==> src/rtl/imem_pkg.sv <==
// Shared types and default widths for the instruction-memory stream loader.
package imem_pkg;
    localparam int BYTE_W     = 8;
    localparam int DEF_LANES  = 4;
    localparam int DEF_ADDR_W = 9;

    typedef enum logic [1:0] {IDLE, FILL, WRITE, DONE} loader_state_e;
endpackage

==> src/rtl/imem_port_mux.sv <==
// Selects who drives the byte-lane SRAM macros: the boot loader or the core fetch path.
module imem_port_mux
    import imem_pkg::*;
#(
    parameter int LANES  = DEF_LANES,
    parameter int ADDR_W = DEF_ADDR_W
) (
    input  logic                     sel_core,
    input  logic [LANES-1:0]         l_cen,
    input  logic [LANES-1:0]         l_gwen,
    input  logic [LANES*BYTE_W-1:0]  l_wen,
    input  logic [LANES*ADDR_W-1:0]  l_a,
    input  logic [LANES*BYTE_W-1:0]  l_d,
    input  logic [LANES-1:0]         c_cen,
    input  logic [LANES-1:0]         c_gwen,
    input  logic [LANES*BYTE_W-1:0]  c_wen,
    input  logic [LANES*ADDR_W-1:0]  c_a,
    input  logic [LANES*BYTE_W-1:0]  c_d,
    output logic [LANES-1:0]         m_cen,
    output logic [LANES-1:0]         m_gwen,
    output logic [LANES*BYTE_W-1:0]  m_wen,
    output logic [LANES*ADDR_W-1:0]  m_a,
    output logic [LANES*BYTE_W-1:0]  m_d
);
    assign m_cen  = sel_core ? c_cen  : l_cen;
    assign m_gwen = sel_core ? c_gwen : l_gwen;
    assign m_wen  = sel_core ? c_wen  : l_wen;
    assign m_a    = sel_core ? c_a    : l_a;
    assign m_d    = sel_core ? c_d    : l_d;
endmodule

==> src/rtl/imem_stream_loader.sv <==
// Boot loader: packs a valid/ready byte stream into LANES-byte words, writes them to the
// instruction macros, then releases the macros and the core reset.
module imem_stream_loader
    import imem_pkg::*;
#(
    parameter int LANES  = DEF_LANES,
    parameter int ADDR_W = DEF_ADDR_W,
    parameter int CNT_W  = 10
) (
    input  logic                     clk,
    input  logic                     rst_n,
    input  logic                     start,
    input  logic [CNT_W-1:0]         len_words,
    input  logic                     in_valid,
    input  logic [BYTE_W-1:0]        in_data,
    output logic                     in_ready,
    output logic                     busy,
    output logic                     done,
    output logic                     core_hold,
    output logic [BYTE_W-1:0]        checksum,
    input  logic [LANES-1:0]         c_cen,
    input  logic [LANES-1:0]         c_gwen,
    input  logic [LANES*BYTE_W-1:0]  c_wen,
    input  logic [LANES*ADDR_W-1:0]  c_a,
    input  logic [LANES*BYTE_W-1:0]  c_d,
    output logic [LANES*BYTE_W-1:0]  c_q,
    output logic [LANES-1:0]         m_cen,
    output logic [LANES-1:0]         m_gwen,
    output logic [LANES*BYTE_W-1:0]  m_wen,
    output logic [LANES*ADDR_W-1:0]  m_a,
    output logic [LANES*BYTE_W-1:0]  m_d,
    input  logic [LANES*BYTE_W-1:0]  m_q
);
    localparam int                LANE_W    = (LANES > 1) ? $clog2(LANES) : 1;
    localparam logic [LANE_W-1:0] LAST_LANE = LANE_W'(LANES - 1);
    localparam logic [CNT_W-1:0]  DEPTH     = CNT_W'(2 ** ADDR_W);

    loader_state_e             state;
    logic [LANE_W-1:0]         lane_q;
    logic [CNT_W-1:0]          word_q;
    logic [CNT_W-1:0]          word_nxt;
    logic [CNT_W-1:0]          n_words;
    logic [CNT_W-1:0]          n_sat;
    logic [LANES*BYTE_W-1:0]   word_buf;
    logic                      accept;

    logic [LANES-1:0]          l_cen;
    logic [LANES-1:0]          l_gwen;
    logic [LANES*BYTE_W-1:0]   l_wen;
    logic [LANES*ADDR_W-1:0]   l_a;
    logic [LANES*BYTE_W-1:0]   l_d;

    assign n_sat    = (len_words > DEPTH) ? DEPTH : len_words;
    assign word_nxt = word_q + 1'b1;
    assign accept   = (state == FILL) && in_valid && in_ready;
    assign c_q      = m_q;

    // in_ready is kept as a register that mirrors "state == FILL" so it never glitches.
    always_ff @(posedge clk or negedge rst_n) begin
        if (!rst_n) begin
            state     <= IDLE;
            busy      <= 1'b0;
            done      <= 1'b0;
            core_hold <= 1'b1;
            in_ready  <= 1'b0;
            checksum  <= '0;
            word_q    <= '0;
            lane_q    <= '0;
            n_words   <= '0;
        end else begin
            case (state)
                IDLE, DONE: begin
                    if (start) begin
                        word_q   <= '0;
                        lane_q   <= '0;
                        checksum <= '0;
                        n_words  <= n_sat;
                        if (len_words == '0) begin
                            state     <= DONE;
                            busy      <= 1'b0;
                            done      <= 1'b1;
                            core_hold <= 1'b0;
                            in_ready  <= 1'b0;
                        end else begin
                            state     <= FILL;
                            busy      <= 1'b1;
                            done      <= 1'b0;
                            core_hold <= 1'b1;
                            in_ready  <= 1'b1;
                        end
                    end
                end
                FILL: begin
                    if (accept) begin
                        checksum <= checksum + in_data;
                        if (lane_q == LAST_LANE) begin
                            lane_q   <= '0;
                            state    <= WRITE;
                            in_ready <= 1'b0;
                        end else begin
                            lane_q <= lane_q + 1'b1;
                        end
                    end
                end
                WRITE: begin
                    word_q <= word_nxt;
                    if (word_nxt == n_words) begin
                        state     <= DONE;
                        busy      <= 1'b0;
                        done      <= 1'b1;
                        core_hold <= 1'b0;
                    end else begin
                        state    <= FILL;
                        in_ready <= 1'b1;
                    end
                end
                default: state <= IDLE;
            endcase
        end
    end

    // Word assembly buffer is pure data; only complete words ever reach the macros.
    always_ff @(posedge clk) begin
        if (accept)
            word_buf[lane_q*BYTE_W +: BYTE_W] <= in_data;
    end

    always_comb begin
        l_cen  = '1;
        l_gwen = '1;
        l_wen  = '1;
        l_a    = '0;
        l_d    = '0;
        if (state == WRITE) begin
            l_cen  = '0;
            l_gwen = '0;
            l_wen  = '0;
            l_a    = {LANES{word_q[ADDR_W-1:0]}};
            l_d    = word_buf;
        end
    end

    imem_port_mux #(
        .LANES  (LANES),
        .ADDR_W (ADDR_W)
    ) u_port_mux (
        .sel_core (state == DONE),
        .l_cen    (l_cen),
        .l_gwen   (l_gwen),
        .l_wen    (l_wen),
        .l_a      (l_a),
        .l_d      (l_d),
        .c_cen    (c_cen),
        .c_gwen   (c_gwen),
        .c_wen    (c_wen),
        .c_a      (c_a),
        .c_d      (c_d),
        .m_cen    (m_cen),
        .m_gwen   (m_gwen),
        .m_wen    (m_wen),
        .m_a      (m_a),
        .m_d      (m_d)
    );
endmodule
==> config.mk <==
export PLATFORM = ihp-sg13g2
export DESIGN_NAME = imem_stream_loader
export DESIGN_NICKNAME = d
export VERILOG_FILES = /design/src/rtl/imem_pkg.sv /design/src/rtl/imem_port_mux.sv /design/src/rtl/imem_stream_loader.sv
export SDC_FILE = /design/constraint.sdc
export NUM_CORES = 1
export LEC_CHECK = 0
export BUFFER_PORTS_ARGS = -buffer_cell sg13g2_buf_2
export CORE_ASPECT_RATIO = 1.5
export CORE_MARGIN = 20
export CORE_UTILIZATION = 30
export CTS_BUF_LIST = sg13g2_buf_4 sg13g2_buf_8
export DETAILED_ROUTE_END_ITERATION = 16
export HOLD_SLACK_MARGIN = 0.08
export PLACE_DENSITY = 0.66
export SETUP_SLACK_MARGIN = 0.3
export SLEW_MARGIN = 20
export SYNTH_ARGS = -nofsm -noshare
export SYNTH_HDL_FRONTEND = slang
export SYNTH_SLANG_ARGS = --single-unit
==> constraint.sdc <==
create_clock -name clk -period 2 [get_ports clk]
set_clock_uncertainty 0.15 [all_clocks]
set_input_delay 0.1 -clock clk [delete_from_list [all_inputs] [get_ports clk]]
set_output_delay 0.1 -clock clk [all_outputs]
set_load 0.02 [all_outputs]
======== Yosys cells after proc, flatten, opt, wreduce, memory -nomap -nowiden ========
Cells that the tools add are included.
operators by class
  bitwise operators ....................... 0
  equality and inequality tests ........... 10
  shift-type cells ........................ 2
  div/mod/pow operators ................... 0
  mux-type cells .......................... 38
  $mul .................................... 0
  order comparisons ....................... 1
  reductions and logical operators ........ 13
  add/sub/neg operators ................... 4
operators with widths
  kind                                                   number
  two-way mux 32 bit                                     4
  two-way mux 36 bit                                     2
  negator 5 -> 34 bit                                    1
  variable shift 8 x 34 -> 32 bit, first input constant  1
  variable part select 8 x 34 -> 32 bit                  1
  bitwise mux 32 bit                                     1
  two-way mux 10 bit                                     2
  case mux 10 bit (2 select lines)                       1
  two-way mux 2 bit                                      8
  two-way mux 8 bit                                      2
  case mux 8 bit (2 select lines)                        1
  two-way mux 4 bit                                      3
  adder 10 x 1 -> 10 bit, second input constant          1
  == test 10 bit                                         1
  > comparator 10 bit, second input constant             1
  logical NOT 10 bit                                     1
  two-way mux 1 bit                                      9
  AND reduction 3 bit                                    3
  adder 8 bit                                            1
  inequality test 2 bit, second input constant           4
  == test 2 bit, second input constant                   3
  case mux 2 bit (3 select lines)                        1
  case mux 1 bit (2 select lines)                        2
  case mux 2 bit (2 select lines)                        1
  10 further kinds                                       13
storage, ports and cells
  latch bits .............................. 0
  register bits after elaboration ......... 68
  memory bits (writable) .................. 0
  input port bits ......................... 162
  bits in read-only memories .............. 0
  memories ................................ 0
  logic and storage cells ................. 78
  output and inout port bits .............. 152

======== Logic depth before layout (Yosys ltp) ========
Gate-level depths: netlist of the first run.
  depth in word-level cells ............... 5
  gate-level depth with buffers ........... 10
  depth with buffers taken out ............ 7

======== Modules after synthesis ========
Synthesis of the first run repeated with hierarchy kept, for this count alone.
second synthesis, totals
  cells, all modules ...................... 563
  area, all modules ....................... 9442.1 um^2
by module, submodules not included
  module              times used  seq. area each (um^2)  cells an instance  area each (um^2)
  imem_stream_loader  1           3331.2                 443                7097.9
  imem_port_mux       1           0.0                    120                2344.2

======== Worst setup path after synthesis of the first run ========
No wires, ideal clock.
  path type ............................... register to register
  from .................................... register word_q[0]
  to ...................................... register in_ready
  arrival ................................. 1.226 ns
  period minus slack after synthesis ...... 1.493 ns
  setup time .............................. 0.117 ns
  buffers on the path ..................... 3
  slack ................................... 0.507 ns
  cell stages (with the launch flop) ...... 11
  required time ........................... 1.733 ns
  cell sequence ........................... dfrbpq_1 -> buf_16 -> and4_1 -> buf_4 -> and2_1 -> buf_1 -> mux2_1 -> o21ai_1 -> nand2_1 -> o21ai_1 -> a21o_1
between the ends
  cells in the longest elaborated chain, start to end .. 4
ends and longest elaborated chain
  element                                 RTL line                   text
  start: declaration                      imem_stream_loader.sv:40   logic [CNT_W-1:0] word_q;
  start signal: assignment                imem_stream_loader.sv:106  word_q <= word_nxt;
  adder 10 x 1 -> 10 bit                  imem_stream_loader.sv:54   assign word_nxt = word_q + 1'b1;
  == test 10 bit                          imem_stream_loader.sv:107  if (word_nxt == n_words) begin
  inequality test 2 bit (no source line)  -
  AND reduction 4 bit (no source line)    -
  end signal: assignment                  imem_stream_loader.sv:65   in_ready <= 1'b0;
  end signal: assignment                  imem_stream_loader.sv:99   in_ready <= 1'b0;
  end signal: assignment                  imem_stream_loader.sv:114  in_ready <= 1'b1;
  end: declaration                        imem_stream_loader.sv:16   output logic in_ready,
No other way between the ends.
A chain may end at the register's enable or synchronous reset.

======== Worst setup path after layout of the first run ========
  from .................................... input port in_data[0]
  to ...................................... register checksum[4]
between the ends
  cells in the longest elaborated chain, start to end .. 3
ends and longest elaborated chain
  element                          RTL line                  text
  start: declaration               imem_stream_loader.sv:15  input logic [BYTE_W-1:0] in_data,
  adder 8 bit                      imem_stream_loader.sv:95  checksum <= checksum + in_data;
  two-way mux 8 bit                imem_stream_loader.sv:94  if (accept) begin
  case mux 8 bit (2 select lines)  imem_stream_loader.sv:71  case (state)
  end signal: assignment           imem_stream_loader.sv:95
  end: declaration                 imem_stream_loader.sv:20  output logic [BYTE_W-1:0] checksum,
No other way between the ends. The select of a mux whose other input is x is not followed.

==> flow_summary.json, run 1 <==
{
  "status": "finished with violations",
  "violations": "max-fanout violations",
  "routed_via_density": 5.64,
  "drcViolationCount": 0,
  "synth_cell_types": 35,
  "slew_headroom_pct": 88.6,
  "final_max_slew_viol_count": 0,
  "insertion_delay_ns": 0.22,
  "nets": 1167,
  "setup-tns-final_ns": 0,
  "cp-startpoint": "in_data[0]",
  "rsz0062_at_grt": "yes",
  "routed-wl-metal3_mm": 10.9,
  "crit_fanout": 6,
  "post-route-min-period_ns": 1.59,
  "hold_viol": 0,
  "grt_pass1_vias": 5698,
  "nFillCells": 1918,
  "critPathLaunchType": "input port",
  "yosys_warnings": 1,
  "whs_path_depth": 3,
  "crit_top_cell": "o21ai_1",
  "maxCapViolations": 0,
  "start_util_pct": 30.5,
  "fin_crit_sh_pct": 79.7,
  "setup_viol": 0,
  "ant_nets": 0,
  "cts_tree": "built",
  "power_density_nw_per_um2": 553,
  "power.leakage_nw": 1170,
  "root_buffer": "buf_8",
  "boundaryPins": 314,
  "drive_above_1_share_pct": 28.9,
  "criticalPathCategory": "in -> reg",
  "ys_ff_latch": 68,
  "register_area_um2": 3340,
  "min_from": "len_words[9]",
  "antenna_found_initial": 0,
  "rrSetupSlack_ns": 0.42,
  "drv_fanout": 1,
  "place_hpwl_mm": 22.9,
  "critPathCaptureType": "flop",
  "required_ns": 1.95,
  "cp_slowest_cell": "dlygate4sd3_1",
  "final_cell_mix": "buf_2, nand2_1, a21oi_1",
  "clockBufferDepth": 2,
  "path_clk_slew_ns": 0.03,
  "cts_sinks": 68,
  "ys_seq_area_share_pct": 36.2,
  "worst_pin_slew_ns": 0.286,
  "syn_avg_cell_area_um2": 13.6,
  "die_w_um": 183,
  "firstDrtPassIters": 5,
  "ir_drop_uv": 7490,
  "tap_cells": 0,
  "max_freq_ghz": 0.627,
  "worstHoldEndpoint": "n_words[9]$_DFFE_PN0P_",
  "netlist_area_um2": 9200,
  "worst_hold_path_type": "in -> reg",
  "grt_first_pass_wirelength_mm": 42.2,
  "area_delta_synth_final_pct": 38.3,
  "numPlacedInstances": 922,
  "metal2_length_mm": 17.4,
  "num_antenna_cells": 0,
  "synth_cells": 674,
  "initialDrtViolationCount": 253,
  "wl_metal4_um": 742,
  "portBuffers": 249,
  "cts_buffers": 17,
  "r2r-end": "busy$_DFFE_PN0P_",
  "worstPathArrival_ns": 1.55,
  "rows": 56,
  "die_area_um2": 46500,
  "grt_use_total_pct": 8.04,
  "worstPathCellList": "dlygate4sd3_1, buf_2, nand3_1, a221oi_1, o21ai_1, buf_1, xnor2_1, nor2_1, o21ai_1, o21ai_1",
  "vias": 5726,
  "drt-total-wl_mm": 29.0,
  "r2r_cells": 8,
  "final_common_cell": "buf_2",
  "grt_max_degree": 17,
  "overflow": 0,
  "htree_levels": 4,
  "core_um2": 30200,
  "wl_per_cell_um": 28.6,
  "die_h_um": 254,
  "crit-reg2reg-launch": "word_q[0]$_DFFE_PN0P_",
  "critPathMaxStageDelay_ns": 0.35,
  "multi_input_area_um2": 4830,
  "hold_slack_ns": 0.0962,
  "gp_congestion": 0.572,
  "stdcell_count": 1015,
  "finalPower_mw": 7.04
}
worst max-delay path: cells and delay by family:
kind | cells | cell delay (ns)
simple gates | 2 | 0.22
buf+inv | 3 | 0.57
compound gates | 4 | 0.50
xor+xnor | 1 | 0.16
worst max path at each step:
stage                     cells after the start                 endpoint
after floorplan                              10     in_ready$_DFFE_PN0P_
after global placement                        8                   m_a[8]
after detailed placement                      8                   m_a[8]
after CTS                                     8                   m_d[3]
after global routing                          8         busy$_DFFE_PN0P_
final                                        10  checksum[4]$_DFFE_PN0P_
sequential cells by signal, indices dropped and copies added, names as in the netlist:
signal,cells
core_hold,1
n_words,10
done,1
lane_q,2
word_buf,32
word_q,10
checksum,8
busy,1
state,2
in_ready,1
power breakdown:
group	internal, mW	switching [mW]
Combinational	1.32	1.75
Sequential	2.62	0.320
Clock	0.635	0.385
Total	4.58	2.46
area by class of cell:
cell class | instances | share of cell area, %
multi-input cells | 492 | 38.0
repair buffers | 381 | 29.7
flip-flops and latches | 68 | 26.2
clock buffers | 17 | 3.15
tie cells | 32 | 1.83
inverters | 13 | 0.571
clock inverters | 12 | 0.514
logic make-up (layout without fill, tap and decap cells):
group,count (synthesis),after routing,share of synthesized area (%)
XOR/XNOR,12,12,1.89
AO/OA/AOI/OAI,199,199,22.2
AND/OR/NAND/NOR,248,248,22.0
buffers and inverters,113,423,11.1
flip-flops,68,68,36.2
other,1,32,0.0789
multiplexers,33,33,6.51
through the flow:
step	area (um^2)	setup WS (ns)	util (%)
final	12700	0.406	42.1
after global routing	12700	0.274	42.1
after CTS	12600	0.284	41.7
after detailed placement	11200	0.358	37.2
after global placement	11200	0.402	37.2
after floorplan	9420	0.507	-
layer usage:
layer / share of wire [%] / vias to the layer above / GRT usage, %
Metal4: 2.6 / 2 / 0.0384
Metal3: 38 / 129 / 10.5
Metal2: 60 / 2657 / 23.1
Metal1: - / 2938 / -
Metal5: 0 / - / 0
repair_timing:
action | 4_1_cts | 5_1_grt
hold endpoints to repair | 73 | 0
setup buffers | 0 | 10
hold buffers | 54 | 0
resized for setup | 8 | 18
pin swaps | 0 | 11
endpoints found under the setup margin | 67 | 82
cell usage after synthesis:
| cell type | n | area [um^2] |
|---|---|---|
| inv_1 | 13 | 70.8 |
| xor2_1 | 3 | 43.5 |
| tiehi | 1 | 7.26 |
| buf_2 | 5 | 45.4 |
| a21oi_1 | 88 | 798 |
| and4_1 | 4 | 58.1 |
| nor3_1 | 11 | 99.8 |
| buf_8 | 1 | 23.6 |
| nand2_2 | 1 | 10.9 |
| mux2_1 | 33 | 599 |
| or2_1 | 6 | 54.4 |
| xnor2_1 | 9 | 131 |
| buf_16 | 4 | 181 |
| a21o_2 | 1 | 14.5 |
| nand2b_2 | 1 | 14.5 |
| nor2_2 | 1 | 10.9 |
| nand3b_1 | 4 | 50.8 |
| a22oi_1 | 2 | 21.7 |
| nor2b_1 | 14 | 127 |
| nand4_1 | 5 | 54.4 |
| o21ai_1 | 50 | 454 |
| and3_1 | 1 | 12.7 |
| a221oi_1 | 7 | 102 |
| a21o_1 | 51 | 648 |
| buf_1 | 83 | 602 |
| nor4_1 | 2 | 21.8 |
| nand2b_1 | 9 | 81.6 |
| or3_1 | 1 | 12.7 |
| nand2_1 | 104 | 755 |
| dfrbpq_1 | 68 | 3330 |
| and2_1 | 8 | 72.6 |
| and2_2 | 1 | 10.9 |
| nor2_1 | 59 | 428 |
| buf_4 | 7 | 102 |
| nand3_1 | 16 | 145 |
(Power assumes the default switching activity.)
==> run 2: changes to the inputs <==
ABC_AREA = 1   (was not set)
PLACE_DENSITY = 0.7   (was 0.66)
clock period = 1.35 ns   (was 2 ns; I/O delays follow)
==> run 2 against run 1 <==
  * Largest cell class is now non-clock buffers
  * Clock power is 53% higher
  * Register-to-register slack lost 0.69 ns
  * Final area increased by 20%
  * Wire length shrank 1.6%
  * Final cell count rose by 6.7%
  * The flow finishes with violations (max-fanout violations, negative setup slack)
  * Worst hold slack lost 0.064 ns
  * Worst setup slack worse by 0.68 ns
==> flow_summary.json, run 2 <==
{
  "status": "finished with violations",
  "violations": "max-fanout violations, negative setup slack",
  "num_antenna_cells": 0,
  "cts_buffers": 17,
  "critPathLaunchType": "flop",
  "worst_hold_path_type": "in -> reg",
  "die_w_um": 174,
  "fin_crit_sh_pct": 120,
  "drive_above_1_share_pct": 42.8,
  "antenna_found_initial": 0,
  "worstPathArrival_ns": 1.58,
  "start_util_pct": 30.7,
  "synth_cells": 635,
  "synth_cell_types": 24,
  "power.leakage_nw": 850,
  "top_regs": "word_buf (32), n_words (10), word_q (10)",
  "grt_max_degree": 17,
  "syn_avg_cell_area_um2": 12.7,
  "grt_first_pass_wirelength_mm": 40.0,
  "final_max_slew_viol_count": 0,
  "setup-tns-final_ns": -7.05,
  "final_cell_mix": "buf_2, o21ai_1, inv_1",
  "finish.utilization_pct": 58.3,
  "insertion_delay_ns": 0.23,
  "max_freq_ghz": 0.616,
  "rsz0062_at_grt": "yes",
  "ir_drop_uv": 21100,
  "hold_slack_ns": 0.0325,
  "criticalPathCategory": "reg -> reg",
  "overflow": 0,
  "routed_via_density": 4.98,
  "area_delta_synth_final_pct": 90.2,
  "worst_pin_slew_ns": 0.238,
  "critPathCaptureType": "flop",
  "routed-wl-metal3_mm": 12.1,
  "crit_fanout": 4,
  "metal2_length_mm": 15.6,
  "stdcell_count": 1083,
  "cts_sinks": 68,
  "drv_fanout": 1,
  "worst_slack_ns": -0.272,
  "nets": 1232,
  "clockBufferDepth": 2,
  "required_ns": 1.31,
  "rows": 52,
  "ys_seq_area_share_pct": 41.4,
  "path_clk_slew_ns": 0.03,
  "top_register": "word_buf",
  "firstDrtPassIters": 4,
  "boundaryPins": 314,
  "post-synth-top-count-cell": "nand2_1",
  "die_h_um": 241,
  "post-route-min-period_ns": 1.62,
  "netlist_area_um2": 8040,
  "synthTopCellsByArea": "dfrbpq_1, o21ai_1, nand2_1",
  "drcViolationCount": 0,
  "place_hpwl_mm": 19.8,
  "nFillCells": 1396,
  "synth_top_area_share_pct": 41.4,
  "ant_nets": 0,
  "die_area_um2": 41800,
  "grt_use_total_pct": 8.66,
  "wl_per_cell_um": 26.4,
  "synthFlopType": "dfrbpq_1",
  "vias": 5397,
  "portBuffers": 249,
  "slew_headroom_pct": 90.5,
  "yosys.area.top_type": "dfrbpq_1",
  "largest_reg_flops": 32,
  "wl_metal4_um": 842,
  "cts_tree": "built",
  "power_density_nw_per_um2": 735,
  "drt-total-wl_mm": 28.6,
  "numPlacedInstances": 942,
  "synthTopCellsByCount": "nand2_1, o21ai_1, inv_1",
  "initialDrtViolationCount": 292,
  "tap_cells": 0,
  "maxCapViolations": 0,
  "gp_congestion": 0.624,
  "ys_ff_latch": 68,
  "hold_viol": 0,
  "setup_viol": 154,
  "core_um2": 26200,
  "grt_pass1_vias": 5171,
  "yosys_warnings": 1,
  "finalPower_mw": 11.2,
  "root_buffer": "buf_8",
  "htree_levels": 4,
  "final_common_cell": "buf_2"
}
-- run 2: worst max-delay path, stage by stage, from the launching register on --
cell	delay, ns
dfrbpq_2	0.20
nand3_1	0.12
nor2_2	0.11
nand4_1	0.13
nand3b_1	0.18
xor2_1	0.16
xnor2_1	0.13
nand2_2	0.12
buf_2	0.11
nand3_1	0.04
nand2_1	0.05
-- run 2: per-stage QoR --
stage          setup WS (ns)  area, um^2
2_1_floorplan         -0.218        8470
3_3_place_gp          -0.178       10900
3_5_place_dp          -0.214       10900
4_1_cts               -0.205       14500
5_1_grt               -0.414       15300
6_report              -0.272       15300
-- run 2: cell families after synthesis --
group / Yosys count / synth area share, %
xor+xnor: 22 / 3.97
other cells: 1 / 0.0902
simple gates: 196 / 18.9
flops: 68 / 41.4
compound gates: 175 / 21.5
buf+inv: 173 / 14.1
-- run 2: power breakdown --
group	total [mW]	internal [mW]	switching (mW)
combinational	5.71	3.00	2.71
clock	1.56	0.949	0.614
sequential	3.97	3.70	0.268
total	11.2	7.65	3.59
-- run 2: repair_timing --
item / in CTS / in global routing
endpoints found under the hold margin: 87 / 5
pin swaps: 30 / 40
hold buffers: 51 / 1
setup endpoints to repair: 176 / 176
gates resized for setup: 220 / 71
setup buffers: 35 / 23
-- run 2: worst paths after layout --
kind                                       start                 endpoint  slack [ns]  cells after the start
max                        word_q[0]$_DFFE_PN0P_         busy$_DFFE_PN0P_       -0.27                     10
min                                   in_data[2]  checksum[2]$_DFFE_PN0P_        0.03                      4
max reg2reg                word_q[0]$_DFFE_PN0P_         busy$_DFFE_PN0P_       -0.27                     10
min reg2reg                word_buf[8]$_DFFE_PP_    word_buf[8]$_DFFE_PP_        0.14                      2
max in group asynchronous                  rst_n  checksum[5]$_DFFE_PN0P_        0.41                      3
min in group asynchronous                  rst_n   n_words[6]$_DFFE_PN0P_        0.33                      2
-- run 2: area by class of cell --
type / count / area, um^2 / area share, %
clock buffers: 17 / 401 / 2.62
clock inverters: 15 / 81.6 / 0.534
inverters: 106 / 646 / 4.22
tie cells: 32 / 232 / 1.52
flip-flops and latches: 68 / 3340 / 21.8
multi-input cells: 393 / 3890 / 25.4
repair buffers: 452 / 6710 / 43.9
-- run 2: metal layers --
metal	share of wire (%)	track usage, %	up-vias
Metal3	42	13.1	115
Metal2	55	22.7	2405
Metal1	-	-	2873
Metal4	2.9	0	4
Metal5	0.070	0	-
